File: src/rtl/core_pkg.sv
// rtl/core_pkg.sv - core-wide address and instruction widths
package core;
  localparam int ADDR_WIDTH = 30;
  localparam int INSN_WIDTH = 32;
endpackage

File: src/rtl/sreg_read_pkg.sv
// rtl/sreg_read_pkg.sv - state encoding and sysreg request record for the read stage
package sreg_read_pkg;
  localparam int SREG_GROUP_W = 5;
  localparam int SREG_NUM_W   = 3;
  localparam int SREG_PL_W    = 2;
  localparam int TIMER_W      = 8;

  typedef enum logic [1:0] {
    S_IDLE,
    S_REQ,
    S_WAIT,
    S_DRAIN
  } sreg_state_e;

  typedef struct packed {
    logic [SREG_GROUP_W-1:0] group;
    logic [SREG_NUM_W-1:0]   num;
    logic [SREG_PL_W-1:0]    pl;
  } sreg_req_t;
endpackage

File: src/rtl/insn_decode_pkg.sv
// rtl/insn_decode_pkg.sv - instruction decode helpers for move-from-sysreg
package InsnDecodePkg;
  localparam logic [5:0] OPC_MFS = 6'h2d;

  typedef struct packed {
    logic [4:0] group;
    logic [2:0] num;
    logic [1:0] pl;
  } sysreg_operand_t;

  function automatic logic insn_is_MFS(input logic [core::INSN_WIDTH-1:0] insn);
    return insn[31:26] == OPC_MFS;
  endfunction

  // Operand layout: group [25:21], number [20:18], privilege level [17:16]
  function automatic sysreg_operand_t insn_operand_sysreg(input logic [core::INSN_WIDTH-1:0] insn);
    return sysreg_operand_t'(insn[25:16]);
  endfunction
endpackage

File: src/rtl/sreg_rd_timer.sv
// rtl/sreg_rd_timer.sv - ack timeout counter; expired marks the tick that reaches TIMEOUT
module sreg_rd_timer
  import sreg_read_pkg::*;
#(
  parameter int TIMEOUT = 15
) (
  input  logic clk,
  input  logic rst,
  input  logic clear,
  input  logic tick,
  output logic expired
);
  logic [TIMER_W-1:0] r_count;

  always_ff @(posedge clk) begin
    if (rst || clear) begin
      r_count <= '0;
    end else if (tick) begin
      r_count <= r_count + TIMER_W'(1);
    end
  end

  assign expired = tick && (r_count == TIMER_W'(TIMEOUT - 1));
endmodule

File: src/rtl/sreg_read_stage.sv
// rtl/sreg_read_stage.sv - pipeline stage that resolves MFS sysreg reads before passing instructions on
module sreg_read_stage
  import sreg_read_pkg::*;
#(
  parameter int ADDR_WIDTH  = core::ADDR_WIDTH,
  parameter int INSN_WIDTH  = core::INSN_WIDTH,
  parameter int SREG_WIDTH  = 32,
  parameter int GROUP_WIDTH = 5,
  parameter int NUM_WIDTH   = 3,
  parameter int PL_WIDTH    = 2,
  parameter int TIMEOUT     = 15
) (
  input  logic                   clk,
  input  logic                   rst,
  input  logic                   flush,
  input  logic                   in_valid,
  output logic                   in_ready,
  input  logic [ADDR_WIDTH-1:0]  in_addr,
  input  logic [INSN_WIDTH-1:0]  in_insn,
  output logic                   out_valid,
  input  logic                   out_ready,
  output logic [ADDR_WIDTH-1:0]  out_addr,
  output logic [INSN_WIDTH-1:0]  out_insn,
  output logic [SREG_WIDTH-1:0]  out_sreg_data,
  output logic                   out_sreg_fault,
  output logic                   sreg_rd_en,
  output logic [GROUP_WIDTH-1:0] sreg_rd_group,
  output logic [NUM_WIDTH-1:0]   sreg_rd_regnum,
  output logic [PL_WIDTH-1:0]    sreg_rd_plevel,
  input  logic                   sreg_rd_ack,
  input  logic [SREG_WIDTH-1:0]  sreg_rd_data,
  input  logic                   sreg_rd_fault
);
  localparam int DEC_W = core::INSN_WIDTH;

  sreg_state_e r_state, w_state_nxt;
  sreg_req_t   r_req;

  logic                  r_out_valid;
  logic [ADDR_WIDTH-1:0] r_out_addr;
  logic [INSN_WIDTH-1:0] r_out_insn;
  logic [SREG_WIDTH-1:0] r_out_data;
  logic                  r_out_fault;

  logic [DEC_W-1:0]                w_dec_insn;
  InsnDecodePkg::sysreg_operand_t  w_op;
  logic                  w_is_mfs;
  logic                  w_xfer;
  logic                  w_timer_clear;
  logic                  w_timer_tick;
  logic                  w_timer_expired;
  logic                  w_ld_plain;
  logic                  w_ld_mfs;
  logic                  w_ld_resp;
  logic [SREG_WIDTH-1:0] w_resp_data;
  logic                  w_resp_fault;

  assign w_dec_insn = DEC_W'(in_insn);
  assign w_is_mfs   = InsnDecodePkg::insn_is_MFS(w_dec_insn);
  assign w_op       = InsnDecodePkg::insn_operand_sysreg(w_dec_insn);

  assign in_ready = !rst && (r_state == S_IDLE) && (!r_out_valid || out_ready);
  assign w_xfer   = in_valid && in_ready;

  // The timer counts in DRAIN as well so a flushed request still gives up eventually
  assign w_timer_clear = (r_state == S_REQ);
  assign w_timer_tick  = ((r_state == S_WAIT) || (r_state == S_DRAIN)) && !sreg_rd_ack;

  sreg_rd_timer #(
    .TIMEOUT (TIMEOUT)
  ) u_timer (
    .clk     (clk),
    .rst     (rst),
    .clear   (w_timer_clear),
    .tick    (w_timer_tick),
    .expired (w_timer_expired)
  );

  always_ff @(posedge clk) begin
    if (rst) begin
      r_state <= S_IDLE;
    end else begin
      r_state <= w_state_nxt;
    end
  end

  always_comb begin
    w_state_nxt  = r_state;
    w_ld_plain   = 1'b0;
    w_ld_mfs     = 1'b0;
    w_ld_resp    = 1'b0;
    w_resp_data  = '0;
    w_resp_fault = 1'b0;
    case (r_state)
      S_IDLE: begin
        if (w_xfer && !flush) begin
          if (w_is_mfs) begin
            w_ld_mfs    = 1'b1;
            w_state_nxt = S_REQ;
          end else begin
            w_ld_plain = 1'b1;
          end
        end
      end
      S_REQ, S_WAIT: begin
        if (sreg_rd_ack) begin
          w_state_nxt  = S_IDLE;
          w_ld_resp    = !flush;
          w_resp_data  = sreg_rd_data;
          w_resp_fault = sreg_rd_fault;
        end else if (w_timer_expired) begin
          w_state_nxt  = S_IDLE;
          w_ld_resp    = !flush;
          w_resp_fault = 1'b1;
        end else if (flush) begin
          w_state_nxt = S_DRAIN;
        end else begin
          w_state_nxt = S_WAIT;
        end
      end
      S_DRAIN: begin
        if (sreg_rd_ack || w_timer_expired) begin
          w_state_nxt = S_IDLE;
        end
      end
      default: w_state_nxt = S_IDLE;
    endcase
  end

  // A new MFS can only be accepted once the held output is consumed, so out_* may be reused for it
  always_ff @(posedge clk) begin
    if (rst) begin
      r_out_valid <= 1'b0;
      r_out_addr  <= '0;
      r_out_insn  <= '0;
      r_out_data  <= '0;
      r_out_fault <= 1'b0;
      r_req       <= '0;
    end else begin
      if (w_ld_plain) begin
        r_out_valid <= 1'b1;
        r_out_addr  <= in_addr;
        r_out_insn  <= in_insn;
        r_out_data  <= '0;
        r_out_fault <= 1'b0;
      end else if (w_ld_resp) begin
        r_out_valid <= 1'b1;
        r_out_data  <= w_resp_data;
        r_out_fault <= w_resp_fault;
      end else if (flush || out_ready) begin
        r_out_valid <= 1'b0;
      end
      if (w_ld_mfs) begin
        r_out_addr  <= in_addr;
        r_out_insn  <= in_insn;
        r_req.group <= w_op.group;
        r_req.num   <= w_op.num;
        r_req.pl    <= w_op.pl;
      end
    end
  end

  assign out_valid      = r_out_valid;
  assign out_addr       = r_out_addr;
  assign out_insn       = r_out_insn;
  assign out_sreg_data  = r_out_data;
  assign out_sreg_fault = r_out_fault;
  assign sreg_rd_en     = !rst && (r_state == S_REQ);
  assign sreg_rd_group  = GROUP_WIDTH'(r_req.group);
  assign sreg_rd_regnum = NUM_WIDTH'(r_req.num);
  assign sreg_rd_plevel = PL_WIDTH'(r_req.pl);
endmodule

File: config.mk
export PLATFORM = ihp-sg13g2
export DESIGN_NAME = sreg_read_stage
export DESIGN_NICKNAME = d
export VERILOG_FILES = /design/src/rtl/core_pkg.sv /design/src/rtl/sreg_read_pkg.sv /design/src/rtl/insn_decode_pkg.sv /design/src/rtl/sreg_rd_timer.sv /design/src/rtl/sreg_read_stage.sv
export SDC_FILE = /design/constraint.sdc
export NUM_CORES = 1
export LEC_CHECK = 0
export BUFFER_PORTS_ARGS = -buffer_cell sg13g2_buf_2
export CORE_MARGIN = 25
export CORE_UTILIZATION = 50
export DETAILED_ROUTE_END_ITERATION = 6
export GPL_TIMING_DRIVEN = 0
export PLACE_DENSITY = 0.88
export SYNTH_ARGS = -nofsm -noshare
export SYNTH_HDL_FRONTEND = slang
export SYNTH_SLANG_ARGS = --single-unit
File: constraint.sdc
create_clock -name clk -period 1.6 [get_ports clk]
set_input_delay 0.08 -clock clk [delete_from_list [all_inputs] [get_ports clk]]
set_output_delay 0.08 -clock clk [all_outputs]
set_load 0.005 [all_outputs]
File: ihp-sg13g2_excerpts/config.mk
# Some lines of ihp-sg13g2/config.mk
# The design's config.mk overrides what is set with ?=.
export DONT_USE_CELLS += \
sg13g2_lgcp_1 \
sg13g2_sighold \
sg13g2_slgcp_1 \
sg13g2_dfrbp_2
export MIN_ROUTING_LAYER    ?= Metal2
export MAX_ROUTING_LAYER    ?= Metal5
File: ihp-sg13g2_excerpts/tech.lef
# Some lines of ihp-sg13g2/lef/sg13g2_tech.lef
LAYER Metal2
  TYPE ROUTING ;
  DIRECTION VERTICAL ;
  PITCH 0.48 ;
  WIDTH 0.20 ;
END Metal2
LAYER Metal3
  TYPE ROUTING ;
  DIRECTION HORIZONTAL ;
  PITCH 0.42 ;
  WIDTH 0.20 ;
END Metal3
LAYER Metal4
  TYPE ROUTING ;
  DIRECTION VERTICAL ;
  PITCH 0.48 ;
  WIDTH 0.20 ;
END Metal4
LAYER Metal5
  TYPE ROUTING ;
  DIRECTION HORIZONTAL ;
  PITCH 0.42 ;
  WIDTH 0.20 ;
END Metal5
# Some lines of ihp-sg13g2/lef/sg13g2_stdcell.lef
SITE CoreSite
  CLASS CORE ;
  SIZE 0.48 BY 3.78 ;
END CoreSite
File: ihp-sg13g2_excerpts/setRC.tcl
# Some lines of ihp-sg13g2/setRC.tcl
# kohm/um and pF/um, for estimates until the routed wires are extracted.
set_layer_rc -layer Metal2 -resistance 2.53519E-03 -capacitance 1.69121E-04
set_layer_rc -layer Metal3 -resistance 1.54329E-03 -capacitance 1.82832E-04
set_layer_rc -layer Metal4 -resistance 6.31424E-04 -capacitance 1.66454E-04
set_layer_rc -layer Metal5 -resistance 6.84051E-04 -capacitance 8.57431E-05
set_wire_rc -signal -resistance 2.07259E-03 -capacitance 1.73072E-04
set_wire_rc -clock -resistance 2.48603E-03 -capacitance 1.44812E-04
File: ihp-sg13g2_excerpts/cells.lib
/* Parts of the Liberty data used for synthesis and timing (excerpt, values as in the source). It
   holds, for a selection of cell families, the type with the most instances after synthesis of the
   first run. Some cells of the worst setup path after synthesis of the first run are included. Some
   of that path's arcs have their delay table, in full. Of an arc's conditions, only those that set
   its delay on the path are kept. Other cells, attributes and tables are omitted. */
/* ihp-sg13g2/lib/sg13g2_stdcell_typ_1p20V_25C.lib */
library (sg13g2_stdcell_typ_1p20V_25C) {
  delay_model : table_lookup;
  capacitive_load_unit (1,pf);
  leakage_power_unit : "1pW";
  time_unit : "1ns";
  voltage_unit : "1V";
  nom_temperature : 25;
  nom_voltage : 1.2;
  operating_conditions (sg13g2_stdcell_typ_1p20V_25C) {
    process : 1;
    temperature : 25;
    voltage : 1.2;
  }
  lu_table_template (TIMING_DELAY_7x7ds1) {
    variable_1 : input_net_transition;
    variable_2 : total_output_net_capacitance;
  }
  cell (sg13g2_a21o_1) {
    area : 12.7008;
    pin (X) {
      direction : "output";
      function : "((A1*A2)+B1)";
      timing () {
        related_pin : "A2";
        timing_sense : positive_unate;
        timing_type : combinational;
        when : "!B1";
        cell_fall (TIMING_DELAY_7x7ds1) {
          index_1 ("0.0186, 0.0966, 0.174, 0.3294, 0.6408, 1.263, 2.5074");
          index_2 ("0.001, 0.0234, 0.039, 0.0648, 0.108, 0.18, 0.3");
          values ( \
            "0.100553, 0.165033, 0.201213, 0.259171, 0.355489, 0.515701, 0.782203", \
            "0.131804, 0.196942, 0.23306, 0.291116, 0.387456, 0.548023, 0.814058", \
            "0.153553, 0.220067, 0.256482, 0.31468, 0.411171, 0.57123, 0.837844", \
            "0.18601, 0.25557, 0.292401, 0.350942, 0.447564, 0.607951, 0.87445", \
            "0.229472, 0.306266, 0.343796, 0.40263, 0.499519, 0.660145, 0.926723", \
            "0.282862, 0.371853, 0.412092, 0.472445, 0.56862, 0.728643, 0.996356", \
            "0.351107, 0.459021, 0.503041, 0.567354, 0.664991, 0.826321, 1.09324" \
          );
        }
      }
    }
    pin (A1) {
      direction : "input";
      capacitance : 0.00271758;
    }
    pin (A2) {
      direction : "input";
      capacitance : 0.00280734;
    }
    pin (B1) {
      direction : "input";
      capacitance : 0.00263163;
    }
  }
  cell (sg13g2_a21oi_1) {
    area : 9.072;
    cell_leakage_power : 114.477;
    pin (Y) {
      direction : "output";
      function : "!((A1*A2)+B1)";
    }
    pin (A1) {
      direction : "input";
      capacitance : 0.00301392;
    }
    pin (A2) {
      direction : "input";
      capacitance : 0.00304949;
    }
    pin (B1) {
      direction : "input";
      capacitance : 0.00287829;
    }
  }
  cell (sg13g2_buf_8) {
    area : 23.5872;
    pin (X) {
      direction : "output";
      function : "A";
      timing () {
        related_pin : "A";
        timing_sense : positive_unate;
        timing_type : combinational;
        cell_fall (TIMING_DELAY_7x7ds1) {
          index_1 ("0.0186, 0.0966, 0.174, 0.3294, 0.6408, 1.263, 2.5074");
          index_2 ("0.001, 0.1872, 0.312, 0.5184, 0.864, 1.44, 2.4");
          values ( \
            "0.0630408, 0.128584, 0.164302, 0.222447, 0.319423, 0.480942, 0.749679", \
            "0.100198, 0.166951, 0.202729, 0.260967, 0.357986, 0.519298, 0.787991", \
            "0.124937, 0.193854, 0.229647, 0.287936, 0.384826, 0.546217, 0.814808", \
            "0.160674, 0.234479, 0.270332, 0.328381, 0.425315, 0.58644, 0.855168", \
            "0.209615, 0.292884, 0.329405, 0.386781, 0.483137, 0.643491, 0.912004", \
            "0.270826, 0.368124, 0.405768, 0.465241, 0.5607, 0.720198, 0.98756", \
            "0.347584, 0.465706, 0.509064, 0.569767, 0.666411, 0.82741, 1.09411" \
          );
        }
      }
    }
    pin (A) {
      direction : "input";
      capacitance : 0.00856578;
    }
  }
  cell (sg13g2_dfrbpq_1) {
    area : 48.9888;
    cell_leakage_power : 510.516;
    pin (Q) {
      direction : "output";
      function : "IQ";
    }
    pin (CLK) {
      direction : "input";
      capacitance : 0.00276968;
    }
    pin (D) {
      direction : "input";
      capacitance : 0.00141962;
    }
    pin (RESET_B) {
      direction : "input";
      capacitance : 0.00508666;
    }
    ff (IQ,IQN) {
      clear : "RESET_B'";
      clocked_on : "CLK";
      next_state : "D";
    }
  }
  cell (sg13g2_nand2_1) {
    area : 7.2576;
    cell_leakage_power : 81.2456;
    pin (Y) {
      direction : "output";
      function : "!(A*B)";
    }
    pin (A) {
      direction : "input";
      capacitance : 0.00288593;
    }
    pin (B) {
      direction : "input";
      capacitance : 0.00297812;
    }
  }
}
After elaboration in Yosys (flattened, before gate mapping). Cells that the tools add are included.

Flip-flop bits (word level): 116. Input port bits: 101. Output and inout port bits: 108. Word-level logic and storage cells: 69.

$add $sub $neg: 1. Eq/ne operators: 8. Mux-type cells: 28. Reductions and logical operators: 22.

Operators by type and width (number): $mux 32 (4); $mux 30 (2); $mux 1 (16); $mux 2 (5); $add 8x1->8 const B (1); $eq 8x4->1 const B (1); $logic_and 1x1->1 (7); $eq 6x6->1 const B (1); $pmux 2 s3 (1); $logic_or 1x1->1 (5); $eq 2x2->1 const B (2); $logic_not 1->1 (4); $ne 2x1->1 const B (2); $reduce_or 2->1 (2); $reduce_and 3->1 (1); $reduce_bool 3->1 (1); $eq 2x1->1 const B (1); $logic_not 2->1 (1); $ne 2x2->1 const B (1); $reduce_bool 2->1 (1).

Longest topological paths before layout. Gate-level depths: netlist of the first run.

Depth in word-level cells: 9. Depth in mapped cells: 7. Depth with buffers taken out: 4.

Cells and area by module. Synthesis of the first run repeated with hierarchy kept, for this count alone.

Cells, all modules: 531. Area total of the unflattened synthesis: 9396.8 um^2.

By module, submodules not included: sreg_read_stage (times used 1, cells each 490, area an instance 8674.6 um^2, seq. area each 5290.8 um^2); sreg_rd_timer (times used 1, cells each 41, area an instance 722.1 um^2, seq. area each 391.9 um^2).

Worst setup path after synthesis of the first run. No wires, ideal clock.

Kind: register -> register. From: register r_state[1]. To: register r_out_data[10] (netlist: out_sreg_data[10]). Arrival time: 976 ps. Required time: 1481 ps. Slack: 505 ps. Cell stages (with the launch flop): 8. Path buffers: 3. Period minus slack after synthesis: 1095 ps. Cells stage by stage: dfrbpq_1 > buf_8 > nand2b_1 > a221oi_1 > a221oi_1 > buf_4 > buf_8 > a21o_1.

Cells in the longest elaborated chain, start to end: 8. Elaborated cells between the ends (all ways): 19.

Ends and longest elaborated chain: start, declared (line sreg_read_stage.sv:36) `sreg_state_e r_state, w_state_nxt;`; start signal, assigned (line sreg_read_stage.sv:83) `r_state <= w_state_nxt;`; $logic_not 2->1 (line sreg_read_stage.sv:62, sreg_read_stage.sv:94); $logic_and 1x1->1 (2 in a row) (line sreg_read_stage.sv:62) `assign in_ready = !rst && (r_state == S_IDLE) && (!r_out_valid || out_ready);`; $logic_and 1x1->1 (line sreg_read_stage.sv:63) `assign w_xfer = in_valid && in_ready;`; $logic_and 1x1->1 (line sreg_read_stage.sv:96) `if (w_xfer && !flush) begin`; $mux 1 (line sreg_read_stage.sv:96); $mux 1 (line sreg_read_stage.sv:94) `case (r_state)`; $reduce_or 2->1 (no line); end signal, assigned (line sreg_read_stage.sv:148) `r_out_data <= w_resp_data;`; end, declared (line sreg_read_stage.sv:42) `logic [SREG_WIDTH-1:0] r_out_data;`.

Parallel ways exist; a longest one is shown, timed or not. A chain may end at the register's enable or synchronous reset.

Final worst setup path of the first run.
From: register r_state[1]. To: register r_req (netlist bit sreg_rd_group[3]).

Cells in the longest elaborated chain, start to end: 7.

Ends and longest elaborated chain: $logic_not 2->1 (*) (line sreg_read_stage.sv:62, sreg_read_stage.sv:94); $logic_and 1x1->1 (2 in a row) (line sreg_read_stage.sv:62); $logic_and 1x1->1 (line sreg_read_stage.sv:63); $logic_and 1x1->1 (line sreg_read_stage.sv:96); $mux 1 (line sreg_read_stage.sv:96); $mux 1 (*) (line sreg_read_stage.sv:94); end, declared (line sreg_read_stage.sv:37) `sreg_req_t r_req;`.

Mark *: on every way between the ends. The rest lies on a longest branch, timed or not.

Cells and area after synthesis of the first run, for the excerpt's cell types.
Instances and area: nand2_1 (number 128, total area 929.0 um^2); dfrbpq_1 (number 116, total area 5682.7 um^2); a21oi_1 (number 73, total area 662.3 um^2); a21o_1 (number 33, total area 419.1 um^2); buf_8 (number 4, total area 94.3 um^2); other types (24) (number 150, total area 1404.3 um^2); total (number 504, total area 9191.8 um^2).

Slew, load and delay along the worst setup path after synthesis of the first run. No wires, ideal clock.

Kind: register -> register. Clock arrival at the launching flip-flop: 0.0000 ns.

Arc by arc: dfrbpq_1 (arc CLK -> Q, edges rise -> fall, input transition 0.0000 ns, load capacitance 0.0084 pF, arc delay 0.1635 ns); buf_8 (arc A -> X, edges fall -> fall, input transition 0.0358 ns, load capacitance 0.0305 pF, arc delay 0.0816 ns); nand2b_1 (arc A_N -> Y, edges fall -> fall, input transition 0.0275 ns, load capacitance 0.0087 pF, arc delay 0.0996 ns); a221oi_1 (arc A1 -> Y, edges fall -> rise, input transition 0.0724 ns, load capacitance 0.0092 pF, arc delay 0.2003 ns); a221oi_1 (arc A2 -> Y, edges rise -> fall, input transition 0.1836 ns, load capacitance 0.0036 pF, arc delay 0.1274 ns); buf_4 (arc A -> X, edges fall -> fall, input transition 0.0876 ns, load capacitance 0.0308 pF, arc delay 0.1165 ns); buf_8 (arc A -> X, edges fall -> fall, input transition 0.0400 ns, load capacitance 0.0276 pF, arc delay 0.0826 ns); a21o_1 (arc A2 -> X, edges fall -> fall, input transition 0.0266 ns, load capacitance 0.0014 pF, arc delay 0.1050 ns).

Arrival time: 0.9764 ns. Required time: 1.4812 ns. Slack: 0.5047 ns.

==> results of run 1 <==
[layout make-up]
type / instances / area, um2 / share of cell area, %
sequential: 116 / 5683 / 38.44
timing repair buffer: 348 / 3830 / 25.91
multi-input combinational: 346 / 3114 / 21.06
clock buffer: 49 / 856.4 / 5.793
tie: 116 / 841.9 / 5.695
buffer: 36 / 366.5 / 2.479
clock inverter: 12 / 65.32 / 0.4418
inverter: 5 / 27.22 / 0.1841
[worst max-delay path: stages, from the launching register on]
cell      delay, ns
dfrbpq_1       0.18
buf_8          0.08
buf_2          0.11
or3_1          0.19
or3_1          0.16
buf_2          0.08
buf_2          0.14
buf_4          0.11
buf_2          0.12
o21ai_1        0.15
a21oi_1        0.11
[placed cells by master, fill, tap and decap left out, drive strengths merged, types with 2 or more instances in the layout]
cell,instances
nand3,11
inv,17
and2,33
nor2b,5
tiehi,116
nand2,128
nor3,6
a21o,33
dlygate4sd3,99
buf,333
dfrbpq,116
nor4,4
a21oi,73
nor2,16
xnor2,8
o21ai,13
nand2b,5
or3,2
a221oi,3
[repair_timing]
item	CTS	global route
setup endpoints to repair	48	78
hold buffers	99	0
gates resized for setup	4	9
pin swaps	0	4
endpoints found under the hold margin	109	0
setup buffers	0	7
[final timing paths]
kind                      from               end  slack, ns  cells after the start
setup / recovery    r_state[1]  sreg_rd_group[3]       0.04                     10
hold / removal        in_valid         out_valid       0.05                      5
setup reg to reg    r_state[1]  sreg_rd_group[3]       0.04                     10
hold reg to reg   out_insn[28]      out_insn[28]       0.30                      2
[layer usage]
| layer | share of wire, % | track usage (%) | up-vias | wire length, um |
|---|---|---|---|---|
| Metal1 | - | - | 2693 | - |
| Metal2 | 57 | 34.82 | 2748 | 17770 |
| Metal3 | 35 | 14.32 | 274 | 10820 |
| Metal4 | 8.1 | 1.646 | 2 | 2534 |
| Metal5 | 0.0064 | 0 | - | 2 |
[registers in the layout (all words and copies together), names as in the netlist]
name             cells
sreg_rd_plevel       2
sreg_rd_group        5
u_timer.r_count      8
out_sreg_data       32
out_sreg_fault       1
sreg_rd_regnum       3
out_insn            32
out_valid            1
out_addr            30
r_state              2
[power by group]
part           switching [mW]  internal (mW)
sequential             0.0176           3.98
clock                   0.974           1.51
combinational           0.222          0.274
total                    1.21           5.76
[cells by family (layout without fill, tap and decap cells)]
| group | Yosys count | after routing | synth area share [%] |
|---|---|---|---|
| XOR/XNOR | 8 | 8 | 1.263 |
| AO/OA/AOI/OAI | 122 | 122 | 13.52 |
| AND/OR/NAND/NOR | 215 | 215 | 18.83 |
| multiplexers | 1 | 1 | 0.1974 |
| buffers and inverters | 41 | 450 | 4.283 |
| flip-flops | 116 | 116 | 61.82 |
| other | 1 | 116 | 0.07896 |
==> run_results.csv, run 1 <==
group,metric,value,unit
place,place_area,12160,um2
flow_run,cap_violations,0,
floorplanning,rows,35,
clock_network,cts_tree,"built",
routing,drcViolationCount,0,
floorplanning,dieWidth,185.6,um
sta,slew_violations,0,
yosys,synthesis.instances,504,
floorplanning,die-area,34440,um2
grt,global_route.overflow_total,0,
final_layout,post_layout_nonfiller_instances,1028,
power_and_ir_drop,total_power,6.975,mW
power_and_ir_drop,ir_worst_vdd,12480,uV
routing,detail_route_antenna_nets,0,
final_layout,final_nets,1119,
yosys,synth_seq_area_share,61.82,%
final_layout,area_growth,60.84,%
sta,layout_setup_ws,0.04280,ns
routing,routed_via_density,5.561,
sta,timing_hold_violations_final,0,
clock_network,clkSinkCount,116,
yosys,post-synth-top-area-cell,"dfrbpq_1",
sta,relSlewSlack,89.91,%
grt,first_global_vias,5562,
yosys,cell_variety_after_synth,29,
worst_setup_path,startpoint_type,"flip-flop",
routing,dr_total_vias,5717,
worst_setup_path,worstPathMaxFanout,8,
yosys,dominantRegCellSynth,"dfrbpq_1",
place,hpwlAfterDp,19.24,mm
clock_network,htree_levels,5,
yosys,synth.top_cells.by_count,"nand2_1, dfrbpq_1, a21oi_1",
final_layout,layout.cell_area.non_filler,14780,um2
min_path,worstHoldPathType,"in -> reg",
routing,drt-total-wl,31.14,mm
clock_network,clk-insertion-delay-late,0.43,ns
floorplanning,design.portCount,209,
sta,layout_worst_path_cycle_share,97.33,%
grt,groute.usage.overall,12.04,%
grt,grt_max_degree,17,
place,finalWeightedCongestion,0.5878,
yosys,post_synth.cell_area_avg,18.24,um2
yosys,most_frequently_used_cell_type_in_the_post_synthesis_netlist,"nand2_1",
power_and_ir_drop,leakagePower,328.2,nW
floorplanning,tap_cells,0,
worst_setup_path,cp_data_required_time,1.89,ns
yosys,post_synth_instance_area,9192,um2
worst_setup_path,cp.arrival,1.85,ns
grt,grt_pass1_wl,44.50,mm
sta,tns,0,ns
floorplanning,core_area,17840,um2
sta,worstMarginPinSlew,0.2531,ns
outcome,failed_checks,"max-fanout violations",
clock_network,cts-root-buf,"buf_4",
power_and_ir_drop,power-per-cell-area,471.8,nW/um2
clock_network,cts_buffer_depth,3,
worst_setup_path,worst-setup-path-type,"reg -> reg",
sta,hold-worst-slack,0.04965,ns
clock_network,cts-buffers-inserted,49,
yosys,synth_warnings,1,
sta,timing.clock.skew,0.01260,ns
floorplanning,height_of_the_die,185.6,um
routing,detail_route.wl_per_cell,30.29,um
sta,max_fanout_violation_count,1,
clock_network,cts.clk_slew.worst_paths,0.03,ns
place,dp_slack,-0.1405,ns
floorplanning,initial_utilization,51.51,%
sta,setup-violations-final,0,
yosys,synthTopCellsByArea,"dfrbpq_1, nand2_1, a21oi_1, a21o_1, and2_1",
routing,first_pass_iters,5,
place,port_buffers,207,
final_layout,utilization,82.85,%
yosys,synth_largest_type_area_fraction,61.82,%
outcome,status,"finished, violations left",
sta,max_freq,0.6422,GHz
final_layout,antenna-diode-count,0,
worst_setup_path,critPathCaptureType,"flip-flop",
routing,detail_route.iter0.violations,451,
yosys,yosys_register_bits,116,
final_layout,n_fill_cell,613,
final_layout,post_route_cells_drive_above_1_share,27.72,%
sta,fin_crit,1.557,ns
place,dp.cells,861,
grt,number_of_antenna_violations_at_the_first_check_in_global_routing,0,
Note: power is estimated with default switching activity, not from simulation.
==> run 2: changes to the inputs <==
ABC_AREA = 1   (was default)
CORE_UTILIZATION = 51   (was 50)
==> run_results.csv, run 2 <==
group,metric,value,unit
yosys,post_synth.cell_area_avg,16.08,um2
sta,timing_hold_violations_final,0,
clock_network,cts.clk_slew.worst_paths,0.04,ns
yosys,post_synth_instance_area,9841,um2
worst_setup_path,cp_data_required_time,1.89,ns
place,finalWeightedCongestion,0.5686,
yosys,synth.top_cells.by_count,"dfrbpq_1, nor2_1, inv_1",
grt,groute.layer.metal2.usage,34.48,%
worst_setup_path,worstPathMaxFanout,8,
final_layout,multi_input_area,3193,um2
grt,grt_max_degree,17,
clock_network,cts_tree,"built",
routing,detail_route_antenna_nets,0,
floorplanning,die-area,35690,um2
worst_setup_path,critical_path.top_delay_family,"buffers and inverters",
sta,layout_worst_path_cycle_share,96.49,%
yosys,post-synth-top-area-cell,"dfrbpq_1",
clock_network,clk-insertion-delay-late,0.44,ns
power_and_ir_drop,ir_worst_vdd,5767,uV
final_layout,post_route_cells_drive_above_1_share,28.52,%
place,hpwlAfterDp,20.58,mm
sta,max_freq,0.6477,GHz
power_and_ir_drop,power-per-cell-area,463.3,nW/um2
grt,first_global_vias,6180,
routing,drt-total-wl,33.38,mm
clock_network,cts-root-buf,"buf_4",
grt,grt_pass1_wl,48.18,mm
final_layout,layout.cells.most_common_list,"buf_2, dfrbpq_1, tiehi, dlygate4sd3_1, nor2_1",
place,port_buffers,207,
yosys,synthTopCellsByArea,"dfrbpq_1, nor2_1, a21oi_1, o21ai_1, nand2_1",
grt,metal3_usage,14.80,%
routing,dr_total_vias,6383,
sta,max_fanout_violation_count,1,
yosys,yosys_register_bits,116,
floorplanning,core_area,18810,um2
yosys,synth_seq_area_share,57.74,%
final_layout,antenna-diode-count,0,
place,dp.cells,973,
floorplanning,height_of_the_die,188.9,um
sta,timing.clock.skew,0.01588,ns
routing,first_pass_iters,6,
clock_network,htree_levels,5,
worst_setup_path,reg2regPathDepth,11,
grt,groute.usage.overall,12.23,%
worst_setup_path,cp.arrival,1.83,ns
worst_setup_path,timing.critical_path.slowest_stage_cell,"dlygate4sd3_1",
worst_setup_path,crit_buf_inv,5,
min_path,worstHoldPathType,"in -> reg",
sta,worstMarginPinSlew,0.3214,ns
grt,global_route.overflow_total,0,
final_layout,n_fill_cell,674,
floorplanning,design.portCount,209,
worst_setup_path,worst-path-stages,11,
min_path,holdPathStages,7,
final_layout,ff_latch_area,5683,um2
sta,slew_violations,0,
grt,grt_util_metal4,2.177,%
sta,tns,0,ns
final_layout,final_nets,1227,
worst_setup_path,startpoint_type,"flip-flop",
routing,detail_route.wl_per_cell,29.38,um
floorplanning,initial_utilization,52.31,%
sta,relSlewSlack,87.18,%
final_layout,area_growth,56.99,%
routing,detail_route.iter0.violations,519,
yosys,synth_warnings,1,
outcome,failed_checks,"max-fanout violations",
yosys,most_frequently_used_cell_type_in_the_post_synthesis_netlist,"dfrbpq_1",
sta,setup-violations-final,0,
floorplanning,tap_cells,0,
yosys,synth_largest_type_area_fraction,57.74,%
clock_network,cts_buffer_depth,3,
yosys,dominantRegCellSynth,"dfrbpq_1",
clock_network,cts-buffers-inserted,49,
worst_setup_path,worst-setup-path-type,"reg -> reg",
routing,drcViolationCount,0,
yosys,synthesis.instances,612,
grt,global_route.peak_usage_layer,"Metal2",
grt,number_of_antenna_violations_at_the_first_check_in_global_routing,0,
final_layout,post_layout_nonfiller_instances,1136,
floorplanning,dieWidth,188.9,um
flow_run,cap_violations,0,
sta,fin_crit,1.544,ns
worst_setup_path,timing.critical_path.cells,"buf_8 > inv_4 > nand2_2 > nor3_2 > nand2_1 > buf_4 > buf_4 > nor2_2 > a21oi_1 > dlygate4sd3_1 > a21oi_1",
routing,routed_via_density,5.619,
yosys,cell_variety_after_synth,25,
final_layout,final_common_cell,"buf_2",
outcome,status,"finished, violations left",
power_and_ir_drop,leakagePower,353.5,nW
floorplanning,rows,36,
final_layout,utilization,82.13,%
sta,hold-worst-slack,0.1685,ns
worst_setup_path,critical_path.max_stage_delay,0.40,ns
clock_network,clkSinkCount,116,
worst_setup_path,critPathCaptureType,"flip-flop",
worst_setup_path,r2r_setup_slack,0.06,ns
[run 2: changes by cell type after synthesis, sizes merged, moves of 31 or more]
cell,previous run,this run
o21ai,13,65
nor2,16,95
and2,33,2
a21o,33,0
inv,5,80
nand2,128,76
[run 2: metrics by stage]
stage | worst slack, ns | area [um2] | total power, mW
6_report | 0.05612 | 15450 | 7.159
5_1_grt | -0.01913 | 15450 | 7.342
4_1_cts | 0.002327 | 15400 | 7.020
3_5_place_dp | -0.06558 | 12840 | 4.491
3_3_place_gp | 0.3895 | 12550 | 4.462
2_1_floorplan | 0.5506 | 10680 | 4.267
[run 2: layout make-up]
type | count | share of cell area [%]
plain buffers | 43 | 3.359
clock buffers | 49 | 5.543
clock inverters | 12 | 0.4228
inverters | 80 | 2.913
multi-input cells | 372 | 20.67
flip-flops and latches | 116 | 36.78
tie cells | 116 | 5.449
repair buffers | 348 | 24.86
[run 2: worst min-delay path, cell delays in order]
cell and delay, ns:
buf_2 0.05, nor2b_1 0.07, nand2_1 0.04, buf_4 0.10
buf_2 0.09, o21ai_1 0.06, a21oi_1 0.04
[run 2: timing repair]
| item | in CTS | in global routing |
|---|---|---|
| setup buffers | 0 | 3 |
| hold buffers | 100 | 0 |
| pin swaps | 0 | 3 |
| setup endpoints to repair | 76 | 83 |
| gates resized for setup | 2 | 12 |
| endpoints found under the hold margin | 109 | 0 |
[run 2: routing by layer]
| metal | vias to the layer above | wire length (um) |
|---|---|---|
| Metal4 | 2 | 3627 |
| Metal5 | - | 10 |
| Metal2 | 2960 | 18200 |
| Metal3 | 457 | 11540 |
| Metal1 | 2964 | - |
[run 2: path summary, 6_finish.rpt]
path,end,startpoint
worst max-delay path,out_valid,r_state[1]
worst min-delay path,out_addr[9],in_valid
worst max register to register,out_valid,r_state[1]
worst min register to register,out_insn[22],out_insn[22]
[run 2: cells by family (layout without fill, tap and decap cells)]
family	count (synthesis)	after routing	synth area share, %
AND/OR/NAND/NOR	239	239	20.02
other	1	116	0.07375
AO/OA/AOI/OAI	132	132	12.17
flip-flops	116	116	57.74
buffers and inverters	123	532	9.845
XOR/XNOR	1	1	0.1475
[run 2: power by group]
group	switching, mW	internal (mW)
sequential	0.0294	4.03
combinational	0.287	0.316
clock	0.994	1.51
==> run 3: changes to the inputs <==
CORE_UTILIZATION = 50   (was 51)
PLACE_DENSITY = 0.87   (was 0.88)
SYNTH_HIERARCHICAL = 1   (was default)
==> run_results.csv, run 3 <==
group,metric,value,unit
worst_setup_path,timing.critical_path.cells,"inv_1 > nor2_2 > nand3_1 > nor4_2 > nor2_1 > nor2_2 > buf_8 > buf_2 > buf_1 > nand2_1 > a21oi_1",
power_and_ir_drop,ir_worst_vdd,8989,uV
power_and_ir_drop,combPwrFrac,7.7,%
outcome,status,"finished, violations left",
yosys,yosys_register_bits,116,
final_layout,layout.cell_area.non_filler,15020,um2
routing,drt-total-wl,32.38,mm
clock_network,cts-root-buf,"buf_4",
worst_setup_path,worstPathMaxFanout,8,
worst_setup_path,timing.critical_path.from,"r_state[1]",
final_layout,final_nets,1197,
yosys,synthTopCellsByArea,"dfrbpq_1, nand3_1, nand2_1, o21ai_1, inv_1",
worst_setup_path,cp.arrival,1.81,ns
sta,setup-violations-final,0,
sta,hold-worst-slack,0.1611,ns
worst_setup_path,reg2reg_from,"r_state[1]",
grt,number_of_antenna_violations_at_the_first_check_in_global_routing,0,
floorplanning,die-area,35140,um2
worst_setup_path,critical_path.max_stage_delay,0.23,ns
min_path,worstHoldPathType,"in -> reg",
floorplanning,design.portCount,209,
grt,grt_pass1_wl,47.22,mm
yosys,post_synth_instance_area,9448,um2
sta,max_freq,0.6541,GHz
power_and_ir_drop,intPower,5.824,mW
worst_setup_path,worst-setup-path-type,"reg -> reg",
worst_setup_path,critical_path.most_common_cell,"nor2_2",
routing,detail_route_antenna_nets,0,
floorplanning,dieWidth,187.5,um
power_and_ir_drop,clock_power_share,34.6,%
yosys,synthesis.instances,585,
yosys,post-synth-top-area-cell,"dfrbpq_1",
final_layout,final_common_cell,"buf_2",
power_and_ir_drop,power-per-cell-area,467.6,nW/um2
yosys,dominantRegCellSynth,"dfrbpq_1",
sta,layout_worst_path_cycle_share,95.55,%
floorplanning,tap_cells,0,
routing,routed_via_density,5.520,
clock_network,cts.clk_slew.worst_paths,0.04,ns
final_layout,layout.cells.most_common_list,"buf_2, dfrbpq_1, tiehi, dlygate4sd3_1, nand2_1",
routing,detail_route.wl_per_cell,29.28,um
yosys,synth_largest_type_area_fraction,60.15,%
grt,global_route.overflow_total,0,
worst_setup_path,timing.critical_path.slowest_stage_cell,"dfrbpq_1",
clock_network,cts-buffers-inserted,49,
grt,grt_max_degree,17,
floorplanning,rows,35,
clock_network,htree_levels,5,
sta,relSlewSlack,88.35,%
routing,first_pass_iters,4,
worst_setup_path,critPathCaptureType,"flip-flop",
place,hpwlAfterDp,19.95,mm
yosys,most_frequently_used_cell_type_in_the_post_synthesis_netlist,"dfrbpq_1",
final_layout,area_growth,59.02,%
power_and_ir_drop,leakagePower,323.3,nW
yosys,post_synth.cell_area_avg,16.15,um2
yosys,cell_variety_after_synth,24,
sta,timing.clock.skew,0.01732,ns
place,place_area,12420,um2
final_layout,utilization,83.01,%
yosys,synth.top_cells.by_count,"dfrbpq_1, nand2_1, nand3_1",
place,finalWeightedCongestion,0.5796,
clock_network,clk-insertion-delay-late,0.43,ns
clock_network,cts_tree,"built",
sta,worstMarginPinSlew,0.2920,ns
routing,dr_total_vias,6105,
grt,groute.usage.overall,12.08,%
power_and_ir_drop,total_power,7.024,mW
sta,timing_hold_violations_final,0,
routing,drcViolationCount,0,
power_and_ir_drop,power_switching_share,17.09,%
power_and_ir_drop,switching_power,1.200,mW
floorplanning,initial_utilization,52.20,%
clock_network,clkSinkCount,116,
power_and_ir_drop,seq_power_share,57.7,%
sta,max_fanout_violation_count,1,
sta,tns,0,ns
floorplanning,height_of_the_die,187.5,um
final_layout,antenna-diode-count,0,
outcome,failed_checks,"max-fanout violations",
grt,first_global_vias,5916,
worst_setup_path,cp_data_required_time,1.89,ns
place,port_buffers,208,
routing,detail_route.iter0.violations,588,
yosys,synth_warnings,4,
yosys,synth_seq_area_share,60.15,%
floorplanning,core_area,18100,um2
worst_setup_path,startpoint_type,"flip-flop",
final_layout,post_route_cells_drive_above_1_share,25.95,%
min_path,min-delay-start,"in_valid",
clock_network,cts_buffer_depth,3,
sta,fin_crit,1.529,ns
sta,slew_violations,0,
flow_run,cap_violations,0,
run 3: metal layers:
layer	routed length [um]	up-vias	GRT usage (%)	part of all wire (%)
Metal2	17640	2875	33.32	54
Metal3	11950	333	15.46	37
Metal5	2	-	0	0.0062
Metal4	2793	2	1.771	8.6
Metal1	-	2895	-	-
run 3: layout make-up:
cell class | count | area, um2
Timing Repair Buffer | 346 | 3807
Buffer | 37 | 313.9
Inverter | 75 | 410.1
Multi-Input combinational cell | 355 | 3046
Tie cell | 116 | 841.9
Fill cell | 652 | 3075
Clock buffer | 49 | 856.4
Clock inverter | 12 | 65.32
Sequential cell | 116 | 5683
run 3: path summary, 6_finish.rpt:
check / end / slack [ns] / depth (start not counted)
setup / recovery: out_sreg_data[15] / 0.07 / 11
hold / removal: sreg_rd_regnum[1] / 0.16 / 7
setup reg to reg: out_sreg_data[15] / 0.07 / 11
hold reg to reg: out_insn[17] / 0.30 / 2
run 3: logic make-up (layout without fill, tap and decap cells):
kind of cell              Yosys count  count (layout)  synth area share, %
and+or+nand+nor                   253             253                22.20
DFF                               116             116                60.15
buffers and inverters             112             519                7.605
AOI/OAI and AO/OA                 101             101                9.737
other                               2             116               0.1536
xor gates and xnor gates            1               1               0.1536
run 3: power groups by stage:
| stage | Clock [mW] | Sequential, mW | Combinational, mW |
|---|---|---|---|
| final | 2.43 | 4.05 | 0.541 |
| after global routing | 2.60 | 4.05 | 0.583 |
| after global placement | 0 | 4.09 | 0.333 |
| after floorplan | 0 | 4.09 | 0.148 |
| after CTS | 2.41 | 4.05 | 0.507 |
| after detailed placement | 0 | 4.09 | 0.354 |
run 3: critical path: cells and delay by family (launching register included):
kind	cells	cell delay, ns
and+or+nand+nor	6	0.63
buffers and inverters	4	0.44
DFF	1	0.23
AOI/OAI and AO/OA	1	0.11
run 3: stage by stage:
step | std cells | setup slack, ns
2_1_floorplan | 699 | 0.4103
3_3_place_gp | 907 | 0.1224
3_5_place_dp | 943 | -0.05103
4_1_cts | 1106 | 0.03889
5_1_grt | 1106 | -0.02324
6_report | 1106 | 0.07124
run 3: repair_timing:
action | 4_1_cts | 5_1_grt
endpoints found under the hold margin | 112 | 0
endpoints found under the setup margin | 24 | 29
pin swaps | 1 | 1
gates resized for setup | 0 | 5
hold buffers | 99 | 0
setup buffers | 3 | 0
